==> src/rtl/key_updown_ledbar.sv <==
// Debounced up/down/clear keys drive a CNT_W-bit up/down counter and a binary/one-hot/bar LED bank.
// Define AUTO_REPEAT_EN to add hold-to-repeat on the up and down keys.
module key_updown_ledbar #(
  parameter int unsigned CNT_W      = 4,
  parameter int unsigned DEB_CYC    = 500000,
  parameter bit          KEY_ACT_LO = 1'b1,
  parameter bit          WRAP       = 1'b1,
  parameter int unsigned LED_MODE   = 0
) (
  input  logic                                                 clk,
  input  logic                                                 rst,
  input  logic                                                 key_up,
  input  logic                                                 key_dn,
  input  logic                                                 key_clr,
  output logic [((LED_MODE == 0) ? CNT_W : (1 << CNT_W)) - 1:0] led,
  output logic [CNT_W-1:0]                                     cnt,
  output logic                                                 evt
);

  localparam int unsigned LED_N = (LED_MODE == 0) ? CNT_W : (1 << CNT_W);
  localparam int unsigned DW = $clog2(DEB_CYC);
  localparam logic [DW-1:0] DEB_LAST = DW'(DEB_CYC - 1);
  localparam logic [CNT_W-1:0] CNT_MAX = '1;
  localparam logic [LED_N-1:0] LED_RST = (LED_MODE == 0) ? '0 : LED_N'(1);

  // Key index: 0 = up, 1 = down, 2 = clear; 1 means pressed after normalisation.
  logic [2:0]    key_raw;
  logic [2:0]    key_nrm;
  logic [2:0]    sync1;
  logic [2:0]    sync2;
  logic [1:0]    sync_vld;
  logic [2:0]    stable;
  logic [2:0]    press;
  logic [2:0]    armed;
  logic [DW-1:0] deb_cnt [3];

  logic             step_up;
  logic             step_dn;
  logic             step_clr;
  logic [CNT_W-1:0] cnt_nxt;
  logic             chg;
  logic [LED_N-1:0] led_nxt;

  assign key_raw = {key_clr, key_dn, key_up};
  assign key_nrm = KEY_ACT_LO ? ~key_raw : key_raw;

  always_ff @(posedge clk or negedge rst) begin
    if (!rst) begin
      sync1    <= '0;
      sync2    <= '0;
      sync_vld <= '0;
    end else begin
      sync1    <= key_nrm;
      sync2    <= sync1;
      sync_vld <= {sync_vld[0], 1'b1};
    end
  end

  // A key held through reset must be seen released before it can raise a press.
  always_ff @(posedge clk or negedge rst) begin
    if (!rst) begin
      armed <= '0;
    end else begin
      armed <= armed | ({3{sync_vld[1]}} & ~sync2);
    end
  end

  always_ff @(posedge clk or negedge rst) begin
    if (!rst) begin
      stable <= '0;
      press  <= '0;
      for (int k = 0; k < 3; k++) deb_cnt[k] <= '0;
    end else begin
      for (int k = 0; k < 3; k++) begin
        press[k] <= 1'b0;
        if (sync2[k] == stable[k]) begin
          deb_cnt[k] <= '0;
        end else if (deb_cnt[k] == DEB_LAST) begin
          deb_cnt[k] <= '0;
          stable[k]  <= sync2[k];
          press[k]   <= sync2[k] & armed[k];
        end else begin
          deb_cnt[k] <= deb_cnt[k] + DW'(1);
        end
      end
    end
  end

`ifdef AUTO_REPEAT_EN
  localparam int unsigned RPT_DLY = DEB_CYC * 50;
  localparam int unsigned RPT_PER = DEB_CYC * 10;
  localparam int unsigned RW = $clog2(RPT_DLY);
  localparam logic [RW-1:0] RPT_LAST = RW'(RPT_DLY - 1);
  localparam logic [RW-1:0] RPT_RLD  = RW'(RPT_DLY - RPT_PER);

  logic [RW-1:0] rpt_tmr [2];
  logic [1:0]    rpt_stop;
  logic [1:0]    rpt_pls;

  // Timer only advances while the synced pin still reads pressed, so the
  // debounce tail of a release cannot sneak in one more repeat.
  always_ff @(posedge clk or negedge rst) begin
    if (!rst) begin
      rpt_stop <= '0;
      rpt_pls  <= '0;
      for (int k = 0; k < 2; k++) rpt_tmr[k] <= '0;
    end else begin
      for (int k = 0; k < 2; k++) begin
        rpt_pls[k] <= 1'b0;
        if (!stable[k]) begin
          rpt_tmr[k]  <= '0;
          rpt_stop[k] <= 1'b0;
        end else if (press[2]) begin
          rpt_tmr[k]  <= '0;
          rpt_stop[k] <= 1'b1;
        end else if (!rpt_stop[k] && armed[k] && sync2[k]) begin
          if (rpt_tmr[k] == RPT_LAST) begin
            rpt_pls[k] <= 1'b1;
            rpt_tmr[k] <= RPT_RLD;
          end else begin
            rpt_tmr[k] <= rpt_tmr[k] + RW'(1);
          end
        end
      end
    end
  end

  assign step_up  = press[0] | rpt_pls[0];
  assign step_dn  = press[1] | rpt_pls[1];
`else
  assign step_up  = press[0];
  assign step_dn  = press[1];
`endif
  assign step_clr = press[2];

  always_comb begin
    cnt_nxt = cnt;
    if (step_clr) begin
      cnt_nxt = '0;
    end else if (!(step_up && step_dn)) begin
      if (step_up) begin
        if (cnt == CNT_MAX) cnt_nxt = WRAP ? '0 : cnt;
        else                cnt_nxt = cnt + CNT_W'(1);
      end else if (step_dn) begin
        if (cnt == '0) cnt_nxt = WRAP ? CNT_MAX : cnt;
        else           cnt_nxt = cnt - CNT_W'(1);
      end
    end
  end

  always_comb begin
    led_nxt = '0;
    if (LED_MODE == 0) begin
      led_nxt = LED_N'(cnt);
    end else begin
      for (int i = 0; i < int'(LED_N); i++) begin
        led_nxt[i] = (LED_MODE == 1) ? (i == int'(cnt)) : (i <= int'(cnt));
      end
    end
  end

  // evt trails the counter by one cycle so it lines up with the registered LEDs.
  always_ff @(posedge clk or negedge rst) begin
    if (!rst) begin
      cnt <= '0;
      chg <= 1'b0;
      evt <= 1'b0;
      led <= LED_RST;
    end else begin
      cnt <= cnt_nxt;
      chg <= (cnt_nxt != cnt);
      evt <= chg;
      led <= led_nxt;
    end
  end

endmodule

==> config.mk <==
export PLATFORM = asap7
export DESIGN_NAME = key_updown_ledbar
export DESIGN_NICKNAME = d
export VERILOG_FILES = /design/src/rtl/key_updown_ledbar.sv
export SDC_FILE = /design/constraint.sdc
export NUM_CORES = 1
export LEC_CHECK = 0
export BUFFER_PORTS_ARGS = -buffer_cell BUFx4_ASAP7_75t_R
export CAP_MARGIN = 20
export CORE_MARGIN = 1
export CORE_UTILIZATION = 58
export CORNER = TC
export DETAILED_ROUTE_END_ITERATION = 10
export GPL_TIMING_DRIVEN = 1
export PLACE_DENSITY = 0.76
export SETUP_SLACK_MARGIN = 40.0
export SLEW_MARGIN = 20
export SYNTH_ARGS = -nofsm -noshare
export SYNTH_HDL_FRONTEND = slang
export SYNTH_SLANG_ARGS = --single-unit
==> constraint.sdc <==
# times in ps, capacitances in fF
create_clock -name clk -period 880 [get_ports clk]
set_clock_uncertainty 20 [all_clocks]
set_input_delay 88 -clock clk [delete_from_list [all_inputs] [get_ports clk]]
set_output_delay 88 -clock clk [all_outputs]
set_load 5 [all_outputs]
==> run_results.csv, run 1 <==
group,metric,value,unit
run_status,status,"finished clean",
drt,routed-wl-m3,480,microns
cts,cts.reportedPaths.clkPinSlew,44,ps
layout,layoutNonFillerInstCount,568,
sta,postLayoutSetupSlackWorst,526,ps
die,rows,37,
worst_setup_path,critPathKind,"reg2reg",
synthesis,synth_area_leaders,"DFFASRHQNx1 (52%), OAI21x1 (4.8%), AND3x1 (4.7%), OR3x1 (4.0%), OR4x1 (3.7%)",
synthesis,ys_ff_latch,84,
drt,drtAntennaViolNets,0,
cts,clockRootBuffer,"BUFx2",
power,power.leakage,44.7,nW
sta,fin_crit_sh,40.2,%
synthesis,synthesis.area,61.0,sq um
drt,m2_length,345,microns
cts,clock_sinks,84,
die,core,102,sq um
sta,hold_viol,0,
worst_hold_path,hp-start,"sync_vld[0]",
cts,cts_tree,"done",
worst_setup_path,startpoint_type,"flop",
sta,tns,0,ps
synthesis,synth.distinct_cells,27,
drt,wl_m4,77,microns
grt,overflow,0,
cts,cts_buffers,9,
sta,max-slew-margin-rel,37.8,%
placement,placement.cell_area,66.9,sq um
layout,ff_latch_area,31.8,sq um
worst_setup_path,cp_max_fo,9,
placement,dp.cells,549,
sta,min_period,354,ps
grt,grt_pass1_vias,3529,
sta,worst_pin_slew,199,ps
flow_run,drv_cap,0,
layout,syn2layout_area_growth,12.0,%
synthesis,synthTopCellsByCount,"DFFASRHQNx1 (84), INVx1 (51), AND3x1 (33), OR3x1 (28), OAI21x1 (25)",
worst_setup_path,cp-end-kind,"flop",
drt,wl,917,microns
placement,hpwl,650,microns
worst_setup_path,r2r-start,"deb_cnt[19]",
die,io_pins,14,
synthesis,syn_area_per_cell,0.155,sq um
drt,drtPass1Iterations,4,
drt,drt-initial-drc-count,93,
synthesis,yosys_most_used_dff,"DFFASRHQNx1",
layout,nets,494,
placement,dp_slack,533,ps
worst_setup_path,cp.arrival,382,ps
die,dieArea,150,sq um
synthesis,yosysSeqAreaShare,52.2,%
cts,clockBufferDepth,2,
worst_setup_path,cp_data_required_time,909,ps
layout,layout-drive-gt1-share,20.2,%
placement,gp_congestion,0.502,
cts,htreeDepth,3,
grt,grt_pass1_wl,1.59,mm
cts,ctsResizeCount,0,
worst_setup_path,cp-startpoint,"deb_cnt[19]",
drt,post_drt_wl_per_cell,1.61,microns
power,ir_drop,734,uV
drt,drc,0,
layout,final_area,68.4,sq um
placement,io_buffers,13,
layout,fillerInstances,521,
synthesis,yosysMostFrequentCell,"DFFASRHQNx1",
drt,viasPerCell,6.88,
synthesis,syn_inst,394,
synthesis,yosys_warnings,1,
power,power.density,1980,nW/um^2
sta,drv_slew,0,
layout,antenna_cells,0,
synthesis,async_reset_ff_share,100,%
grt,track_usage,7.87,%
grt,grt_max_degree,85,
die,initial_core_util,59.8,%
layout,multi_input_area,25.6,sq um
cts,hold_buffers,0,
synthesis,yosysTopAreaCellShare,52.2,%
sta,rsz0062_at_grt,"no",
cts,postCtsSetupRepairBufs,0,
sta,max_freq,2830,MHz
sta,setup_viol,0,
cts,insertion_delay,68,ps
die,die_w,12.3,microns
synthesis,synth.largest_area_cell,"DFFASRHQNx1",
worst_hold_path,hold_class,"reg2reg",
drt,vias,3908,
die,fp.dieH,12.3,microns
## critical path, cell delays in order, from the launching register on
cell         delay, ps
DFFASRHQNx1         88
OR5x1               77
OR5x1               53
OR5x1               76
AOI21x1             20
## report_power, final
| part | internal [W] | total (W) | switching [W] |
|---|---|---|---|
| clock | 0.0000145 | 0.0000562 | 0.0000417 |
| sequential | 0.0000671 | 0.0000690 | 0.00000186 |
| combinational | 0.00000292 | 0.00000998 | 0.00000703 |
## final cells by class
| type | instances | share of cell area [%] |
|---|---|---|
| timing repair buffer | 16 | 2.26 |
| multi-input combinational | 242 | 37.4 |
| clock buffer | 9 | 0.960 |
| tap | 74 | 3.16 |
| inverter | 51 | 3.26 |
| clock inverter | 7 | 0.917 |
| sequential | 84 | 46.6 |
| tie | 85 | 5.44 |
## through the flow
stage / hold slack [ps] / utilization, % / power [W]
after detailed placement: 27.2 / 65.6 / 0.0000813
after CTS: 1.26 / 66.8 / 0.000136
after global placement: 26.8 / 65.6 / 0.0000811
after floorplan: 26.6 / - / 0.0000782
final: 17.2 / 67.1 / 0.000135
after global routing: 10.6 / 67.1 / 0.000140
## path summary, 6_finish.rpt
check	to	slack [ps]	cells past startpoint
worst min-delay path	sync_vld[1]	17	1
worst max register to register	stable[1]	526	4
min in group asynchronous	deb_cnt[22]	31	1
max in group asynchronous	deb_cnt[52]	758	1
worst max-delay path	stable[1]	526	4
worst min register to register	sync_vld[1]	17	1
## registers in the layout (all words and copies together), names as in the netlist
name      flops
led           4
sync1         3
sync_vld      2
press         3
stable        3
cnt           4
evt           1
chg           1
deb_cnt      57
armed         3
sync2         3
## logic make-up (layout without fill, tap and decap cells)
group           count (synthesis)  count (layout)  synth area share, %
buf+inv                        67              83                 5.81
compound gates                 50              50                 9.99
other cells                     1              85               0.0717
flops                          84              84                 52.2
xor+xnor                       17              17                 4.47
simple gates                  175             175                 27.5
## cells in the final DEF, fill, tap and decap left out, drive strengths merged, types with 5 or more instances in the layout
master,netlist,routed
TIEHI,1,85
DFFASRHQN,84,84
INV,51,58
AND3,37,37
OR3,28,28
OAI21,25,25
BUF,16,25
NAND2,24,24
OR4,22,22
OR2,13,13
AND2,13,13
AND4,13,13
OR5,10,10
XOR2,9,9
OA211,8,8
XNOR2,8,8
AND5,6,6
OA21,5,5
NOR3,5,5
## per-layer routing
| metal | vias up | share of wire, % | track usage [%] |
|---|---|---|---|
| M1 | 1472 | - | - |
| M2 | 2209 | 38 | 18.7 |
| M3 | 213 | 52 | 15.9 |
| M4 | 14 | 8.4 | 1.95 |
| M5 | 0 | 1.4 | 2.10 |
| M6 | 0 | 0 | 0 |
| M7 | - | 0 | 0 |
No activity file was read; power rests on OpenSTA's default activity.
==> run 2, diff against run 1 <==
--- a/config.mk
+++ b/config.mk
@@ -5,14 +5,15 @@
 export SDC_FILE = /design/constraint.sdc
 export NUM_CORES = 1
 export LEC_CHECK = 0
+export ABC_AREA = 1
 export BUFFER_PORTS_ARGS = -buffer_cell BUFx4_ASAP7_75t_R
 export CAP_MARGIN = 20
 export CORE_MARGIN = 1
-export CORE_UTILIZATION = 58
+export CORE_UTILIZATION = 57
 export CORNER = TC
 export DETAILED_ROUTE_END_ITERATION = 10
 export GPL_TIMING_DRIVEN = 1
-export PLACE_DENSITY = 0.76
+export PLACE_DENSITY = 0.78
 export SETUP_SLACK_MARGIN = 40.0
 export SLEW_MARGIN = 20
 export SYNTH_ARGS = -nofsm -noshare
==> constraint.sdc (replaced) <==
# times in ps, capacitances in fF
create_clock -name clk -period 290 [get_ports clk]
set_clock_uncertainty 20 [all_clocks]
set_input_delay 29 -clock clk [delete_from_list [all_inputs] [get_ports clk]]
set_output_delay 29 -clock clk [all_outputs]
set_load 5 [all_outputs]
==> run 2 against run 1 <==
Compared with the run above:
- first-iteration DRC count shrank 44%
- synthesized area grew 18%
- non-clock buffer count grew 109
- core utilization grew 7.1 points
- wire length grew 33%
- sequential share of layout area shrank 12 points
- cell area grew 34%
- setup slack lost 500 ps
- critical path type unchanged
==> run_results.csv, run 2 <==
group,metric,value,unit
synthesis,yosysSeqAreaShare,44.2,%
drt,drt-initial-drc-count,52,
sta,setup_viol,0,
worst_setup_path,critPathKind,"reg2reg",
cts,cts_tree,"done",
run_status,status,"finished clean",
worst_setup_path,cpPeakStageDelay,81,ps
placement,io_buffers,13,
sta,min_period,260,ps
worst_setup_path,cp-end-kind,"flop",
drt,vias,4969,
cts,htreeDepth,3,
worst_setup_path,worst-path-buf-inv,0,
worst_setup_path,slowest_stage,"DFFASRHQNx1",
cts,insertion_delay,66,ps
sta,worst_pin_slew,164,ps
worst_setup_path,path_cells,"NOR2x1 > NAND2x1 > NOR2x2 > NAND2x2 > XOR2x2 > NOR2x1",
synthesis,yosysTopAreaCellShare,44.2,%
grt,grt_pass1_wl,2.09,mm
drt,drc,0,
worst_setup_path,rrSetupSlack,30,ps
sta,rsz0062_at_grt,"yes",
synthesis,synthTopCellsByCount,"NOR2x1 (89), DFFASRHQNx1 (84), INVx1 (73), NAND2x1 (70), AND3x1 (33)",
worst_hold_path,hold_class,"in2async",
drt,post_drt_wl_per_cell,1.49,microns
die,core,124,sq um
grt,grt_max_degree,49,
worst_setup_path,r2r-start,"deb_cnt[24]",
flow_run,drv_cap,0,
grt,track_usage,8.91,%
layout,nets,740,
sta,fin_crit_sh,89.8,%
worst_setup_path,cp_max_fo,5,
power,power.leakage,73.6,nW
drt,drtPass1Iterations,3,
grt,grt_pass1_vias,4839,
cts,clockBufferDepth,2,
power,ir_drop,4100,uV
synthesis,synth.distinct_cells,28,
layout,layout_commonest_cell,"BUFx3",
die,die_w,13.2,microns
grt,overflow,0,
die,rows,41,
layout,layoutNonFillerInstCount,821,
die,dieArea,175,sq um
drt,drtAntennaViolNets,0,
worst_setup_path,reg2reg_depth,6,
layout,antenna_cells,0,
layout,largest_register_ff_count,57,
layout,final_area,91.8,sq um
cts,clockRootBuffer,"BUFx4",
layout,mostFrequentLayoutCells,"BUFx3 (89), TIEHIx1 (85), DFFASRHQNx1 (84)",
synthesis,syn_inst,521,
layout,layout-drive-gt1-share,30.3,%
placement,placement.cell_area,80.8,sq um
placement,dp.cells,712,
placement,hpwl,843,microns
cts,cts_buffers,9,
worst_setup_path,cp-startpoint,"deb_cnt[24]",
synthesis,yosys_warnings,1,
drt,wl,1.22,mm
sta,max-slew-margin-rel,48.8,%
worst_setup_path,cp_data_required_time,321,ps
synthesis,ys_ff_latch,84,
die,initial_core_util,58.3,%
power,power.density,4970,nW/um^2
sta,hold_viol,0,
synthesis,synthesis.area,72.1,sq um
die,io_pins,14,
worst_setup_path,startpoint_type,"flop",
layout,fillerInstances,590,
worst_setup_path,reg2reg_to,"deb_cnt[27]",
worst_setup_path,cpMostUsedCell,"NOR2x1",
die,fp.dieH,13.2,microns
synthesis,syn_area_per_cell,0.138,sq um
worst_setup_path,cp.arrival,291,ps
worst_setup_path,crit_path_end,"deb_cnt[27]",
synthesis,async_reset_ff_share,100,%
synthesis,yosys_most_used_dff,"DFFASRHQNx1",
worst_setup_path,cp.depth,6,
layout,regMostFlops,"deb_cnt",
cts,cts.reportedPaths.clkPinSlew,27,ps
worst_setup_path,cp_top_family,"simple AND/OR/NAND/NOR gates",
layout,syn2layout_area_growth,27.3,%
synthesis,yosysMostFrequentCell,"NOR2x1",
synthesis,synth.largest_area_cell,"DFFASRHQNx1",
sta,max_freq,3840,MHz
cts,clock_sinks,84,
placement,gp_congestion,0.540,
synthesis,synth_area_leaders,"DFFASRHQNx1 (44%), NOR2x1 (11%), NAND2x1 (8.5%), NAND3x1 (4.9%), INVx1 (4.4%)",
sta,tns,0,ps
power,power.total,0.000457,W
layout,reg.largest.list,"deb_cnt (57), cnt (4), led (4)",
drt,viasPerCell,6.05,
sta,drv_slew,0,
## run 2: changes by cell type after synthesis, moves of 11 or more
cell,previous run,this run
AO21x1,4,20
AOI21x1,4,18
BUFx2,14,3
INVx1,51,73
NAND2x1,24,70
NAND3x1,0,22
NOR2x1,4,89
OR3x1,28,6
OR4x1,22,3
## run 2: repair_timing
| item | 4_1_cts | 5_1_grt |
|---|---|---|
| gates cloned | 1 | 0 |
| hold buffers | 16 | 0 |
| hold endpoints to repair | 39 | 0 |
| setup buffers | 57 | 20 |
| resized for setup | 10 | 15 |
| endpoints found under the setup margin | 44 | 44 |
| pin swaps | 35 | 36 |
## run 2: cell type report
cell class	instances	area [sq um]	area share [%]
Clock buffer	10	1.12	1.22
Clock inverter	5	0.437	0.476
Inverter	79	3.70	4.03
Multi-Input combinational cell	351	37.3	40.6
Sequential cell	84	31.8	34.7
Tap cell	82	2.39	2.60
Tie cell	85	3.72	4.05
Timing Repair Buffer	125	11.3	12.3
## run 2: cells by family (layout without fill, tap and decap cells)
kind of cell	count (synthesis)	after routing	synth area share, %
and+or+nand+nor	273	274	37.6
buffers and inverters	86	219	5.78
DFF	84	84	44.2
AOI/OAI and AO/OA	64	64	9.45
xor gates and xnor gates	13	13	2.89
other	1	85	0.0607
## run 2: metrics by stage
step                setup WS, ps  util, %  hold slack [ps]
finish                      29.5     74.2             6.96
global route                21.6     74.2             7.81
CTS                         31.6     72.3             9.51
detailed placement          16.8     65.3             25.3
global placement            21.4     65.3             25.1
floorplan                   31.1        -            -12.2
## run 2: where the power goes
| group | internal (W) | switching, W |
|---|---|---|
| clock | 0.0000792 | 0.000122 |
| sequential | 0.000204 | 0.00000437 |
| combinational | 0.0000168 | 0.0000299 |
| total | 0.000300 | 0.000156 |
## run 2: per-layer routing
| metal | share of wire, % | vias up | wire length (microns) | global-route usage (%) |
|---|---|---|---|---|
| M4 | 7.2 | 21 | 88 | 1.62 |
| M3 | 54 | 228 | 659 | 19.1 |
| M2 | 37 | 2736 | 452 | 20.1 |
| M7 | 0 | - | 0 | 0 |
| M1 | - | 1984 | - | - |
| M5 | 2.0 | 0 | 24 | 2.73 |
| M6 | 0 | 0 | 0 | 0 |
## run 2: worst min-delay path: stages
cell	delay, ps
BUFx2	13
BUFx2	15
BUFx2	15
BUFx4	23
BUFx10	31
## run 2: how the worst min path moves through the flow
stage / start / end / slack, ps
after global routing: rst / deb_cnt[3] / 8
after floorplan: rst / armed[0] / -12
after detailed placement: key_dn / sync1[1] / 25
after CTS: rst / deb_cnt[2] / 10
final: rst / deb_cnt[3] / 7
after global placement: key_dn / sync1[1] / 25
==> run 3, diff against run 2 <==
--- a/config.mk
+++ b/config.mk
@@ -9,11 +9,11 @@
 export BUFFER_PORTS_ARGS = -buffer_cell BUFx4_ASAP7_75t_R
 export CAP_MARGIN = 20
 export CORE_MARGIN = 1
-export CORE_UTILIZATION = 57
+export CORE_UTILIZATION = 40
 export CORNER = TC
 export DETAILED_ROUTE_END_ITERATION = 10
 export GPL_TIMING_DRIVEN = 1
-export PLACE_DENSITY = 0.78
+export PLACE_DENSITY = 0.59
 export SETUP_SLACK_MARGIN = 40.0
 export SLEW_MARGIN = 20
 export SYNTH_ARGS = -nofsm -noshare
==> run 3 against run 2 <==
Compared with the run above:
- cell count increased by 3.0%
- critical path depth is 2 higher
- register-to-register slack improved by 6 ps
- total power rose by 4.3%
- clock power rose by 8%
- worst hold slack gained 3.4 ps
- non-clock buffer count grew 8
- sequential power barely moved
- critical endpoint is now deb_cnt[15]
==> run_results.csv, run 3 (synthesis results as in run 2) <==
group,metric,value,unit
sta,setup_viol,0,
drt,viasPerCell,5.90,
placement,io_buffers,13,
layout,layout-drive-gt1-share,32.6,%
worst_setup_path,r2r-start,"deb_cnt[5]",
cts,cts_tree,"done",
die,fp.dieH,15.4,microns
power,power.total,0.000476,W
cts,cts_buffers,9,
sta,drv_slew,0,
drt,drc,0,
cts,clockBufferDepth,2,
placement,hpwl,904,microns
cts,cts.reportedPaths.clkPinSlew,28,ps
layout,nets,748,
drt,post_drt_wl_per_cell,1.54,microns
die,dieArea,238,sq um
power,ir_drop,2600,uV
worst_setup_path,cp_top_family,"flip-flops",
grt,overflow,0,
sta,fin_crit_sh,87.9,%
run_status,status,"finished clean",
worst_setup_path,reg2reg_to,"deb_cnt[15]",
die,core,177,sq um
die,initial_core_util,40.7,%
worst_setup_path,rrSetupSlack,35,ps
sta,rsz0062_at_grt,"yes",
drt,drtAntennaViolNets,0,
grt,grt_pass1_wl,2.16,mm
placement,gp_congestion,0.543,
sta,max_freq,3920,MHz
cts,clock_sinks,84,
layout,fillerInstances,962,
worst_setup_path,cpPeakStageDelay,74,ps
layout,regMostFlops,"deb_cnt",
die,rows,49,
drt,m2_length,506,microns
worst_setup_path,cp_max_fo,8,
power,power.density,5040,nW/um^2
drt,drtPass1Iterations,2,
worst_setup_path,worst-path-buf-inv,3,
layout,syn2layout_area_growth,31.1,%
worst_setup_path,critPathKind,"reg2reg",
layout,layout_commonest_cell,"BUFx3",
sta,worst_pin_slew,226,ps
worst_setup_path,reg2reg_depth,8,
drt,drt-initial-drc-count,129,
drt,routed-wl-m3,700,microns
grt,track_usage,6.90,%
worst_setup_path,slowest_stage,"DFFASRHQNx1",
cts,insertion_delay,67,ps
flow_run,drv_cap,0,
drt,wl,1.30,mm
power,power.leakage,75.6,nW
worst_setup_path,path_cells,"BUFx3 > INVx2 > NOR2x1 > AND3x1 > NAND2x2 > OAI21x1 > BUFx6f > AOI21x1",
cts,htreeDepth,3,
drt,wl_m4,68,microns
sta,postLayoutSetupSlackWorst,35.1,ps
sta,tns,0,ps
grt,grt_pass1_vias,4720,
drt,vias,4991,
worst_hold_path,hold_class,"in2async",
worst_setup_path,cp.arrival,283,ps
layout,mostFrequentLayoutCells,"BUFx3 (97), TIEHIx1 (85), DFFASRHQNx1 (84)",
worst_setup_path,cp-end-kind,"flop",
sta,max-slew-margin-rel,29.4,%
sta,min_period,255,ps
layout,largest_register_ff_count,57,
die,die_w,15.4,microns
sta,hold_viol,0,
worst_setup_path,cp_data_required_time,318,ps
cts,clockRootBuffer,"BUFx4",
placement,dp_slack,13.2,ps
grt,grt_max_degree,45,
worst_setup_path,startpoint_type,"flop",
die,io_pins,14,
layout,reg.largest.list,"deb_cnt (57), cnt (4), led (4)",
sta,holdWs,10.3,ps
layout,antenna_cells,0,
## run 3: changes by cell type in the layout (fill, tap and decap cells not counted), sizes merged
cell / delta
INV: -1
BUF: +8
CKINVDC: +2
## run 3: where the power goes
group	switching [W]	total, W	internal, W	leakage [nW]
sequential	0.00000369	0.000208	0.000204	12.4
clock	0.000137	0.000218	0.0000818	2.13
combinational	0.0000322	0.0000500	0.0000177	61.0
## run 3: routing by layer
layer	GRT usage, %	part of all wire [%]	vias to the layer above
M1	-	-	1997
M2	15.4	39	2825
M3	14.8	54	145
M4	1.26	5.2	24
M5	2.03	2.1	0
M6	0	0	0
M7	0	0	-
## run 3: worst register-to-register path, stage by stage (launching register included)
cell and delay (ps):
DFFASRHQNx1 74, BUFx3 29, INVx2 8, NOR2x1 10, AND3x1 25, NAND2x2 16, OAI21x1 12, BUFx6f 26
AOI21x1 18
## run 3: worst max-delay path by stage
stage                            from     endpoint  slack (ps)  cells past startpoint
after CTS                 deb_cnt[38]  deb_cnt[51]          36                      6
final                      deb_cnt[5]  deb_cnt[15]          35                      8
after global routing      deb_cnt[38]  deb_cnt[50]          27                      5
after global placement     deb_cnt[0]  deb_cnt[14]          18                      7
after floorplan            deb_cnt[7]  deb_cnt[13]          31                      7
after detailed placement   deb_cnt[0]  deb_cnt[14]          13                      7
## run 3: area by class of cell
cell class,count,area [sq um],area share [%]
Tie cell,85,3.72,3.93
Inverter,79,3.65,3.86
Sequential cell,84,31.8,33.7
Multi-Input combinational cell,351,38.3,40.6
Tap cell,98,2.86,3.02
Timing Repair Buffer,133,12.0,12.7
Clock inverter,6,1.06,1.13
Clock buffer,10,1.09,1.16
## run 3: timing repair
item	4_1_cts	5_1_grt
setup buffers	53	25
gates cloned	1	0
pin swaps	26	37
hold endpoints to repair	47	0
hold buffers	16	0
resized for setup	13	24
setup endpoints to repair	44	40
## run 3: through the flow
stage          std cells  util [%]  cell area, sq um
6_report             846      53.4              94.5
5_1_grt              846      53.4              94.5
4_1_cts              821      51.3              90.9
3_5_place_dp         735      46.2              81.8
3_3_place_gp         735      46.2              81.8
2_1_floorplan        605         -              75.9
